==> src/rtl/entropy_harvester.sv <==
// Ring-oscillator entropy consumer: sampling, repetition health test,
// pair whitening and a small byte FIFO read by the CPU RNG register.
module entropy_harvester #(
    parameter int SAMPLE_DIV = 16,
    parameter int REP_LIMIT  = 8,
    parameter int FIFO_AW    = 3
) (
    input  logic       clk,
    input  logic       rst,
    input  logic [7:0] raw_dat,
    input  logic       clr_fail,
    input  logic       rd_req,
    output logic [7:0] rd_data,
    output logic       rd_valid,
    output logic       fifo_empty,
    output logic       fifo_full,
    output logic       health_fail,
    output logic [7:0] drop_cnt
);

    localparam int DEPTH = 2 ** FIFO_AW;
    localparam int DW    = $clog2(SAMPLE_DIV);
    localparam int RW    = $clog2(REP_LIMIT);
    localparam int CW    = FIFO_AW + 1;

    localparam logic [DW-1:0] DIV_MAX  = DW'(SAMPLE_DIV - 1);
    localparam logic [DW-1:0] DIV_ONE  = DW'(1);
    localparam logic [RW-1:0] REP_MAX  = RW'(REP_LIMIT - 1);
    localparam logic [RW-1:0] REP_ONE  = RW'(1);
    localparam logic [CW-1:0] CNT_FULL = CW'(DEPTH);
    localparam logic [CW-1:0] CNT_ONE  = CW'(1);
    localparam logic [FIFO_AW-1:0] PTR_ONE = FIFO_AW'(1);

    typedef enum logic [1:0] {
        FILL_A,
        FILL_B,
        PUSH,
        FAIL
    } state_t;

    function automatic logic [7:0] bitrev(input logic [7:0] v);
        logic [7:0] r;
        for (int i = 0; i < 8; i++) begin
            r[i] = v[7-i];
        end
        return r;
    endfunction

    state_t             state;
    logic [DW-1:0]      div_cnt;
    logic               tick;
    logic [7:0]         prev;
    logic               prev_valid;
    logic [RW-1:0]      rep_cnt;
    logic [RW-1:0]      rep_next;
    logic               trip;
    logic [7:0]         samp_a;
    logic [7:0]         white;

    logic [7:0]         mem [DEPTH];
    logic [FIFO_AW-1:0] wr_ptr;
    logic [FIFO_AW-1:0] rd_ptr;
    logic [CW-1:0]      count;
    logic [CW-1:0]      cnt_next;
    logic               do_pop;
    logic               do_push;
    logic               do_drop;

    // Tick, health-test lookahead and FIFO operation decode for this clock.
    always_comb begin
        tick     = (div_cnt == DIV_MAX);
        rep_next = '0;
        if (prev_valid && (raw_dat == prev)) begin
            rep_next = (rep_cnt == REP_MAX) ? rep_cnt : rep_cnt + REP_ONE;
        end
        trip    = tick && (state != FAIL) && (rep_next == REP_MAX);
        do_pop  = rd_req && !fifo_empty && !trip;
        do_push = (state == PUSH) && (!fifo_full || do_pop);
        do_drop = (state == PUSH) && fifo_full && !do_pop;
        cnt_next = count;
        if (do_push && !do_pop) begin
            cnt_next = count + CNT_ONE;
        end else if (do_pop && !do_push) begin
            cnt_next = count - CNT_ONE;
        end
    end

    // Free-running sample-rate divider, independent of FSM state.
    always_ff @(posedge clk) begin
        if (rst) begin
            div_cnt <= '0;
        end else if (tick) begin
            div_cnt <= '0;
        end else begin
            div_cnt <= div_cnt + DIV_ONE;
        end
    end

    // Health test and sample-pair FSM; a trip pre-empts any pending work.
    always_ff @(posedge clk) begin
        if (rst) begin
            state       <= FILL_A;
            prev        <= '0;
            prev_valid  <= 1'b0;
            rep_cnt     <= '0;
            health_fail <= 1'b0;
            samp_a      <= '0;
            white       <= '0;
        end else if (state == FAIL) begin
            if (clr_fail) begin
                health_fail <= 1'b0;
                rep_cnt     <= '0;
                prev_valid  <= 1'b0;
                state       <= FILL_A;
            end else if (tick) begin
                prev       <= raw_dat;
                prev_valid <= 1'b1;
                rep_cnt    <= rep_next;
            end
        end else begin
            if (tick) begin
                prev       <= raw_dat;
                prev_valid <= 1'b1;
                rep_cnt    <= rep_next;
            end
            if (trip) begin
                health_fail <= 1'b1;
                state       <= FAIL;
            end else begin
                case (state)
                    FILL_A: begin
                        if (tick) begin
                            samp_a <= raw_dat;
                            state  <= FILL_B;
                        end
                    end
                    FILL_B: begin
                        if (tick) begin
                            white <= samp_a ^ bitrev(raw_dat);
                            state <= PUSH;
                        end
                    end
                    PUSH: begin
                        state <= FILL_A;
                    end
                    default: begin
                        state <= FILL_A;
                    end
                endcase
            end
        end
    end

    // Circular byte FIFO with registered flags, read port and drop counter.
    always_ff @(posedge clk) begin
        if (rst) begin
            for (int i = 0; i < DEPTH; i++) begin
                mem[i] <= '0;
            end
            wr_ptr     <= '0;
            rd_ptr     <= '0;
            count      <= '0;
            fifo_empty <= 1'b1;
            fifo_full  <= 1'b0;
            rd_valid   <= 1'b0;
            rd_data    <= '0;
            drop_cnt   <= '0;
        end else if (trip) begin
            wr_ptr     <= '0;
            rd_ptr     <= '0;
            count      <= '0;
            fifo_empty <= 1'b1;
            fifo_full  <= 1'b0;
            rd_valid   <= 1'b0;
        end else begin
            rd_valid <= do_pop;
            if (do_pop) begin
                rd_data <= mem[rd_ptr];
                rd_ptr  <= rd_ptr + PTR_ONE;
            end
            if (do_push) begin
                mem[wr_ptr] <= white;
                wr_ptr      <= wr_ptr + PTR_ONE;
            end
            if (do_drop && (drop_cnt != 8'hFF)) begin
                drop_cnt <= drop_cnt + 8'd1;
            end
            count      <= cnt_next;
            fifo_empty <= (cnt_next == '0);
            fifo_full  <= (cnt_next == CNT_FULL);
        end
    end

endmodule
==> config.mk <==
export PLATFORM = asap7
export DESIGN_NAME = entropy_harvester
export DESIGN_NICKNAME = d
export VERILOG_FILES = /design/src/rtl/entropy_harvester.sv
export SDC_FILE = /design/constraint.sdc
export NUM_CORES = 1
export LEC_CHECK = 0
export ABC_AREA = 1
export ABC_CLOCK_PERIOD_IN_PS = 501
export BUFFER_PORTS_ARGS = -buffer_cell BUFx2_ASAP7_75t_R
export CAP_MARGIN = 10
export CORE_UTILIZATION = 60
export CORNER = TC
export CTS_BUF_LIST = BUFx4_ASAP7_75t_R BUFx8_ASAP7_75t_R
export DETAILED_ROUTE_END_ITERATION = 12
export GPL_ROUTABILITY_DRIVEN = 0
export PLACE_DENSITY = 0.76
export REMOVE_ABC_BUFFERS = 1
export SYNTH_ARGS = -nofsm -noshare
export SYNTH_HDL_FRONTEND = slang
export SYNTH_SLANG_ARGS = --single-unit
==> constraint.sdc <==
# times in ps, capacitances in fF
create_clock -name clk -period 501 [get_ports clk]
set_input_delay 25.05 -clock clk [delete_from_list [all_inputs] [get_ports clk]]
set_output_delay 25.05 -clock clk [all_outputs]
set_load 2 [all_outputs]
Word level (Yosys, flattened, before mapping)
Memory sizes are Yosys's and may differ from the RTL's. A register that Yosys moved wholly into a read port is not among the register bits.
Cells that the tools add are included.
{"block": "totals", "output_inout_bits": 20, "ramBits": 64, "regBits": 56, "word_cells": 100, "in_bits": 12, "memories": 1}
{"block": "classes", "eq_ne": 14, "bitwise": 3, "n_reduce_logical": 29, "n_mux": 31, "add_sub_neg": 7}
{"memory": "mem", "words": 8, "word_bits": 8, "rd": 1, "rd_clocked_by_memory_dff": 1, "write_ports": 8, "line_no": "60", "text": "logic [7:0] mem [DEPTH];"}
{"operator": "8-bit two-way mux", "n": 4}
{"operator": "3-bit two-way mux", "n": 6}
{"operator": "1-bit two-way mux", "n": 13}
{"operator": "1-bit logical AND", "n": 11}
{"operator": "2-bit two-way mux", "n": 5}
{"operator": "3-bit by 1-bit adder with 3-bit output (second input constant)", "n": 3}
{"operator": "4-bit by 1-bit adder with 4-bit output (second input constant)", "n": 2}
{"operator": "8-bit by 1-bit adder with 8-bit output (second input constant)", "n": 1}
{"operator": "4-bit equality test (second input constant)", "n": 2}
{"operator": "8-bit equality test", "n": 1}
{"operator": "4-bit two-way mux", "n": 2}
{"operator": "4-bit inequality test (second input constant)", "n": 2}
{"operator": "8-bit inequality test (second input constant)", "n": 1}
{"operator": "4-bit AND reduction", "n": 2}
{"operator": "8-bit OR reduction", "n": 1}
{"operator": "8-bit bitwise XOR", "n": 1}
{"operator": "3-bit equality test (second input constant)", "n": 2}
{"operator": "2-bit inequality test (second input constant)", "n": 3}
{"operator": "2-bit AND reduction", "n": 3}
{"operator": "1-bit logical NOT", "n": 5}
{"operator": "2-bit equality test (second input constant)", "n": 2}
{"operator": "4-bit logical NOT", "n": 1}
{"operator": "2-bit one-hot mux with 2 select lines", "n": 1}
{"operator": "2-bit OR reduction", "n": 2}
{"operator": "7 further kinds", "n": 8}

Depth between registers and ports, before layout
Gate-level depths: netlist of run 1.
{"block": "depth", "depth_word": 15, "ltp_mapped": 14, "depth_no_buf": 14}

Least setup slack after synthesis of run 1
Ideal clock, no wire load.
{"block": "synth_path", "path_kind": "reg2reg", "startpoint": "reg div_cnt[0]", "endpoint": "mem mem[5][0]", "n_path_buf": 1, "setup_ps": 8.2, "arrival_ps": 364.0, "setup_slack_ps": 128.8, "t_required_ps": 492.8, "path_stages_with_launch": 14, "synth_period_minus_slack_ps": 372.2, "path_cell_list": "DFFHQNx1 OR3x2 NOR2x2 AND3x4 INVx3 NOR2x2 AOI21x1 NOR2x2 NOR2x2 NAND2x2 NOR2x2 BUFx12f NAND3x1 OAI21x1"}
{"item": "start, declared", "line_no": "50", "text": "logic [DW-1:0] div_cnt;"}
{"item": "start signal, assigned", "line_no": "95", "text": "div_cnt <= div_cnt + DIV_ONE;"}
{"item": "end, declared", "line_no": "60"}

==> results of run 1 <==
[cell usage after synthesis]
cell / n / area, sq um
DFFHQNx1: 128 / 37.3
INVx1: 95 / 4.16
OAI21x1: 77 / 8.98
NAND3x1: 62 / 9.94
AO21x1: 39 / 3.41
AOI21x1: 34 / 3.97
NOR2x1: 32 / 2.80
NAND2x1: 29 / 2.54
OR3x1: 27 / 2.36
OA21x2: 26 / 2.65
OA211x2: 25 / 2.92
BUFx2: 23 / 1.68
AND3x1: 18 / 1.57
XOR2x2: 18 / 2.89
AO22x1: 16 / 2.10
AND2x2: 11 / 0.962
NOR2x2: 9 / 1.31
INVx2: 8 / 0.467
BUFx12f: 5 / 1.31
XNOR2x1: 3 / 0.525
AND3x4: 2 / 0.408
AOI221x1: 2 / 0.408
BUFx3: 2 / 0.175
INVx3: 2 / 0.146
OR4x1: 2 / 0.204
AND2x4: 1 / 0.146
BUFx4: 1 / 0.102
NAND2x2: 1 / 0.146
NOR3x1: 1 / 0.160
OR2x2: 1 / 0.0875
OR3x2: 1 / 0.102
[worst min-delay path by stage]
| stage | from | end | cells past startpoint | slack [ps] |
|---|---|---|---|---|
| after floorplan | rst | drop_cnt[7] | 1 | 20 |
| after global placement | mem[4][7] | mem[4][7] | 1 | 51 |
| after detailed placement | mem[3][0] | mem[3][0] | 1 | 52 |
| after CTS | raw_dat[7] | samp_a[7] | 3 | 0.2 |
| after global routing | raw_dat[1] | samp_a[1] | 3 | 0.6 |
| final | raw_dat[2] | white[5] | 4 | 2 |
[metal layers]
layer	wire length (um)	vias up	global-route usage (%)
M7	0	-	0
M2	672	3355	24.1
M1	-	2443	-
M5	35	0	2.95
M3	856	281	20.4
M6	0	0	0
M4	167	40	2.87
[cell usage in the layout (no fill, tap or decap)]
| cell | Yosys | final |
|---|---|---|
| OR4x1 | 2 | 2 |
| BUFx6f | 0 | 1 |
| BUFx2 | 23 | 53 |
| NAND2x1 | 29 | 29 |
| AOI21x1 | 34 | 34 |
| INVx1 | 95 | 95 |
| NAND3x1 | 62 | 62 |
| NOR2x1 | 32 | 32 |
| OAI21x1 | 77 | 77 |
| AND3x1 | 18 | 18 |
| OA211x2 | 25 | 25 |
| AND2x2 | 11 | 11 |
| NAND2x2 | 1 | 1 |
| INVx3 | 2 | 4 |
| NOR3x1 | 1 | 1 |
| INVx4 | 0 | 7 |
| DFFHQNx1 | 128 | 128 |
| XOR2x2 | 18 | 18 |
| NOR2x2 | 9 | 9 |
| OR2x2 | 1 | 1 |
| BUFx8 | 0 | 17 |
| INVx2 | 8 | 12 |
| BUFx4 | 1 | 1 |
| AO22x1 | 16 | 16 |
| INVx6 | 0 | 1 |
| AND2x4 | 1 | 1 |
| AO21x1 | 39 | 39 |
| BUFx3 | 2 | 4 |
| XNOR2x1 | 3 | 3 |
| AOI221x1 | 2 | 2 |
| OA21x2 | 26 | 26 |
| OR3x2 | 1 | 1 |
| OR3x1 | 27 | 27 |
| AND3x4 | 2 | 2 |
[worst min-delay path, cell delays in order]
cell	delay, ps
BUFx2	13
BUFx2	22
XOR2x2	24
AOI21x1	9
[logic make-up after synthesis]
family	after synthesis	synth area share [%]
DFF	128	38.9
and+or+nand+nor	197	23.7
buffers and inverters	136	8.37
xor gates and xnor gates	21	3.56
AOI/OAI and AO/OA	219	25.5
[where the power goes]
group / internal [mW] / total, mW / switching [mW]
clock network: 0.129 / 0.254 / 0.125
logic: 0.0409 / 0.0910 / 0.0500
registers: 0.315 / 0.322 / 0.00674
total: 0.485 / 0.667 / 0.182
[cell type report]
cell class                 count  area share (%)
multi-input combinational    437            48.7
sequential                   128            35.9
clock inverter                14            1.07
inverter                     105            4.59
timing repair buffer          58            4.20
tap                           92            2.58
clock buffer                  18            2.96
[registers in the layout (all words and copies together), names as in the netlist]
signal,count
count,4
div_cnt,4
drop_cnt,8
fifo_empty,1
fifo_full,1
health_fail,1
mem,64
prev,8
prev_valid,1
rd_data,8
rd_ptr,3
rd_valid,1
rep_cnt,3
samp_a,8
state,2
white,8
wr_ptr,3
==> metrics.md, run 1 <==
| Metric | Value |
|---|---|
| Outcome | `completed` |
| Fill cells | `just under 800` |
| Cell depth of the worst setup path | `12` |
| Largest net degree at the start of global routing | `41` |
| Drt first pass iters | `3` |
| Hpwl dp | `1240 um` |
| Fmax | `around 2300 MHz` |
| Setup TNS | `0 ps` |
| Buffers added on ports | `31` |
| Cells on worst reg2reg path | `12` |
| PD cells | `around 6400 nW/um^2` |
| Finished Core Util | `between 60% and 70%` |
| Post-synth cell types | `31` |
| Multi-input logic area | `between 50 and 60 sq um` |
| Storage element area | `~37 sq um` |
| Nature of the critical path endpoint | `register` |
| Crit path buffers/inverters | `1` |
| CTS root buf | `BUFx4` |
| Dpl cells | `about 800` |
| Pre-CTS setup slack | `roughly 74 ps` |
| Site Rows | `46` |
| Crit path DAT | `just over 500 ps` |
| Flop-to-flop setup slack | `61 ps` |
| Post-CTS Resized | `0` |
| Nets@finish | `759` |
| Max Slew Vio Count | `0` |
| Synthesized flop and latch total | `about 130` |
| Post-DRT Antenna Nets | `0` |
| IO Pins | `32` |
| Synthesized cell area | `roughly 96 sq um` |
| VDD IR-drop max | `between 2000 and 2500 uV` |
| Post-synthesis sequential area ratio | `roughly two fifths` |
| RSZ-0062 raised after global routing | `no` |
| Most used cell, CP | `NOR2x2` |
| Slowest CP cell | `NOR2x2` |
| Worst-path maximum fanout | `24` |
| Mapped Cells | `approximately 700` |
| Cts bufs inserted | `17` |
| Clk buf depth | `2` |
| CP Launch Type | `register` |
| Hold Crit Class | `input port to register` |
| CP Data Required Time | `570 ps` |
| Die area | `214 sq um` |
| Worst Setup EP | `mem[5][4]` |
| Least-Margin Pin Slew | `about 180 ps` |
| Layout Cells excl Fill | `about 850` |
| Worst-path clk slew | `around 18 ps` |
| Post-CTS Hold Buffers | `18` |
| Slew Limit Headroom | `~44%` |
| Period Utilization, post-route | `roughly 90%` |
| Critical Path Start | `div_cnt[0]` |
| Vias | `between 6k and 7k` |
| Die Span Y | `about 15 um` |
| Cell Chain, Critical Path | `OR3x2, NOR2x2, AND3x4, INVx3, NOR2x2, AOI21x1, NOR2x2, NOR2x2, NAND2x2, NOR2x2, NAND3x1, OAI21x1` |
| Vias in the first global route | `5,886` |
| GRT Util Overall | `10.3%` |
| Final critical-path required period | `roughly 440 ps` |
| Initial DRC Count | `90` |
| CP Class | `register to register` |
| Warnings, synthesis | `1` |
| Initial Util | `between 60% and 70%` |
| Crit path max-delay family | `simple AND/OR/NAND/NOR gates` |
| Max-cap viol count | `0` |
| Clock Latency Late Sink | `between 70 and 80 ps` |
| Skew final | `between 5 and 6 ps` |
| Slowest stage delay, CP | `roughly 75 ps` |
| Pwr Total | `between 0.6 and 0.7 mW` |
| Final Setup Violations | `0` |
| H-tree lvl count | `4` |
| Grt ovf | `0` |
| WL per Instance | `2.03 um` |
| R2R Path End | `mem[5][4]` |
| Avg Vias per Cell | `roughly 7.2` |
| CTS tree | `built` |
| Diodes inserted | `0` |
| Worst reg2reg startpoint | `div_cnt[0]` |
| Clock Sinks | `128` |
| Core outline area | `about 160 sq um` |
| Final Hold Slack | `between 2 and 2.5 ps` |
| DRT Wirelength | `1730 um` |
| Post-DP Area | `98.1 sq um` |
| Cell leakage power | `approximately 92 nW` |
| First-pass GRT wire length | `2790 um` |
| Mapped Avg Cell Area | `between 0.1 and 0.15 sq um` |
| Die width | `about 15 um` |
| Share of cells above drive strength 1 | `25.7%` |
| Design area | `~100 sq um` |
| Post-CTS Setup Inserts | `0` |
| # DRC | `0` |
| Final Hold Fails | `0` |
| Layout area overhead | `8.30%` |
| Final worst slack | `between 60 and 70 ps` |
(Power assumes the default switching activity.)
==> run 2, diff against run 1 <==
==> config.mk (replaced) <==
export PLATFORM = asap7
export DESIGN_NAME = entropy_harvester
export DESIGN_NICKNAME = d
export VERILOG_FILES = /design/src/rtl/entropy_harvester.sv
export SDC_FILE = /design/constraint.sdc
export NUM_CORES = 1
export LEC_CHECK = 0
export ABC_AREA = 0
export ABC_CLOCK_PERIOD_IN_PS = 360
export BUFFER_PORTS_ARGS = -buffer_cell BUFx2_ASAP7_75t_R
export CAP_MARGIN = 10
export CORE_UTILIZATION = 57
export CORNER = TC
export CTS_BUF_LIST = BUFx4_ASAP7_75t_R BUFx8_ASAP7_75t_R
export DETAILED_ROUTE_END_ITERATION = 12
export GPL_ROUTABILITY_DRIVEN = 0
export PLACE_DENSITY = 0.76
export REMOVE_ABC_BUFFERS = 1
export SLEW_MARGIN = 20
export SYNTH_ARGS = -nofsm -noshare
export SYNTH_HDL_FRONTEND = slang
export SYNTH_SLANG_ARGS = --single-unit
==> constraint.sdc (replaced) <==
# times in ps, capacitances in fF
create_clock -name clk -period 360 [get_ports clk]
set_input_delay 18 -clock clk [delete_from_list [all_inputs] [get_ports clk]]
set_output_delay 18 -clock clk [all_outputs]
set_load 2 [all_outputs]
==> metrics.md, run 2 <==
| Metric | Value |
|---|---|
| Outcome | `completed` |
| Slowest CP cell | `OR5x1` |
| Hold Crit Endpoint | `state[1]` |
| DRT Wirelength | `1900 um` |
| CP Launch Type | `register` |
| Buffers added on ports | `31` |
| Yosys top cell area share | `38.5%` |
| H-tree lvl count | `4` |
| Post-CTS Setup Inserts | `0` |
| Initial DRC Count | `~200` |
| Drt first pass iters | `4` |
| Core outline area | `about 170 sq um` |
| CTS root buf | `BUFx4` |
| Hold Crit Class | `input port to register` |
| Diodes inserted | `0` |
| Final Hold Fails | `0` |
| FFs w/ async S/R, synth | `0%` |
| Die width | `around 15 um` |
| Synth area leaders | `DFFHQNx1 39%, OA211x2 7.2%, NAND2x1 6.2%, AO21x1 5.7%, OAI21x1 4.5%` |
| Synthesized flop and latch total | `around 130` |
| Worst-path clk slew | `approximately 16 ps` |
| Post-DP Area | `99.7 sq um` |
| Vias in the first global route | `between 6k and 7k` |
| # DRC | `0` |
| Fmax | `2880 MHz` |
| Most common cell after layout, fill and taps aside | `DFFHQNx1` |
| PD cells | `about 9200 nW/um^2` |
| WL per Instance | `2.15 um` |
| Post-synthesis sequential area ratio | `38.5%` |
| Vias | `6,893` |
| Post-CTS Resized | `0` |
| Synthesized cell area | `roughly 97 sq um` |
| Post-synth top area cell | `DFFHQNx1` |
| Die area | `226 sq um` |
| CP Data Required Time | `between 400 and 500 ps` |
| Dpl cells | `between 800 and 900` |
| RSZ-0062 raised after global routing | `no` |
| Final critical-path required period | `between 300 and 400 ps` |
| Max Slew Vio Count | `0` |
| Slew Limit Headroom | `55.5%` |
| Final Hold Slack | `approximately 5.3 ps` |
| Clock Latency Late Sink | `just under 80 ps` |
| Hpwl dp | `between 1000 and 1500 um` |
| Cts bufs inserted | `17` |
| Cell leakage power | `104 nW` |
| IO Pins | `32` |
| CP Class | `register to register` |
| Clk buf depth | `2` |
| Warnings, synthesis | `1` |
| GRT Util Overall | `roughly a tenth` |
| Site Rows | `48` |
| Hold Startpoint | `clr_fail` |
| First-pass GRT wire length | `about 3100 um` |
| Layout Cells excl Fill | `887` |
| Skew final | `a little under 5 ps` |
| Period Utilization, post-route | `a little under 100%` |
| R2R Path End | `mem[2][4]` |
| Largest net degree at the start of global routing | `between 60 and 70` |
| CTS tree | `built` |
| Initial Util | `between 50% and 60%` |
| Design area | `106 sq um` |
| Mapped Cells | `741` |
| Max-cap viol count | `0` |
| Post-DRT Antenna Nets | `0` |
| Mapped Avg Cell Area | `between 0.1 and 0.15 sq um` |
| VDD IR-drop max | `between 2000 and 3000 uV` |
| Flop-to-flop setup slack | `between 10 and 15 ps` |
| Slowest stage delay, CP | `70 ps` |
| Avg Vias per Cell | `just under 8` |
| Post-synth cell types | `37` |
| Synth Flop Type | `DFFHQNx1` |
| Layout area overhead | `8.83%` |
| Finished Core Util | `between 60 and 70%` |
| Die Span Y | `between 15 and 20 um` |
| Max reg flops | `64` |
| Fill cells | `around 860` |
| Cells on worst reg2reg path | `7` |
| Nets@finish | `just under 800` |
| Crit path DAT | `just over 400 ps` |
| Cell Chain, Critical Path | `XNOR2x2, OR3x1, OR5x1, AND5x1, BUFx3, AO21x1, OAI21x1` |
| Top reg by flops | `mem` |
| Worst reg2reg startpoint | `prev[2]` |
| Highest-count cells in the layout ignoring fill and taps | `127 x DFFHQNx1, 69 x NAND2x1, 63 x INVx1, 63 x AO21x1, 60 x OA211x2` |
| Final Setup Violations | `0` |
| Share of cells above drive strength 1 | `approximately a third` |
| Count leader, synth | `DFFHQNx1` |
| Worst-path maximum fanout | `16` |
| Hold depth | `5` |
| Synth cell count leaders | `128 x DFFHQNx1, 69 x NAND2x1, 64 x INVx1, 63 x AO21x1, 60 x OA211x2` |
| Clock Sinks | `between 100 and 150` |
| Grt ovf | `0` |
| Least-Margin Pin Slew | `142 ps` |
| Nature of the critical path endpoint | `register` |
-- run 2: layout make-up --
class	instances	area, sq um	share of cell area, %
Timing Repair Buffer	76	5.96	5.65
Multi-Input combinational cell	491	52.2	49.5
Clock inverter	10	0.729	0.691
Tap cell	96	2.80	2.65
Clock buffer	22	3.63	3.44
Sequential cell	128	37.3	35.4
Inverter	64	2.81	2.67
-- run 2: worst max-delay path, delay by kind of cell, from the launching register on --
family	cells	cell delay, ps
simple gates	3	147
flops	1	60
xor+xnor	1	42
compound gates	2	41
buf+inv	1	35
-- run 2: routing by layer --
metal / vias to the layer above / wire length, um / global-route usage, %
M7: - / 0 / 0
M6: 0 / 0 / 0
M5: 0 / 42 / 2.77
M4: 43 / 192 / 2.47
M3: 425 / 942 / 20.1
M2: 3754 / 725 / 25.4
M1: 2671 / - / -
-- run 2: kinds of logic after synthesis --
group,count (synthesis),share of synthesized area (%)
DFF,128,38.5
AOI/OAI and AO/OA,252,29.8
and+or+nand+nor,222,21.2
xor gates and xnor gates,17,2.81
buffers and inverters,122,7.63
-- run 2: power by group --
group	switching, mW	internal (mW)
sequential	0.0107	0.449
combinational	0.0743	0.0681
clock	0.164	0.201
-- run 2: repair_timing --
item                       CTS  global route
hold buffers                20             0
hold endpoints to repair    19             0
setup endpoints to repair    0             0
-- run 2: how the worst max path moves through the flow --
stage,start,endpoint,slack [ps]
after detailed placement,div_cnt[3],mem[2][4],23
after floorplan,rst,mem[6][0],-48
after CTS,prev[2],mem[2][4],12
after global routing,prev[2],mem[2][2],3
after global placement,prev[2],mem[2][1],28
final,prev[2],mem[2][4],12
-- run 2: through the flow --
step | total power [mW] | worst slack [ps] | setup TNS, ps
floorplan | 0.577 | -47.6 | -2308
global placement | 0.609 | 28.0 | 0
detailed placement | 0.610 | 23.2 | 0
CTS | 0.969 | 12.2 | 0
global route | 0.988 | 3.41 | 0
finish | 0.967 | 12.4 | 0
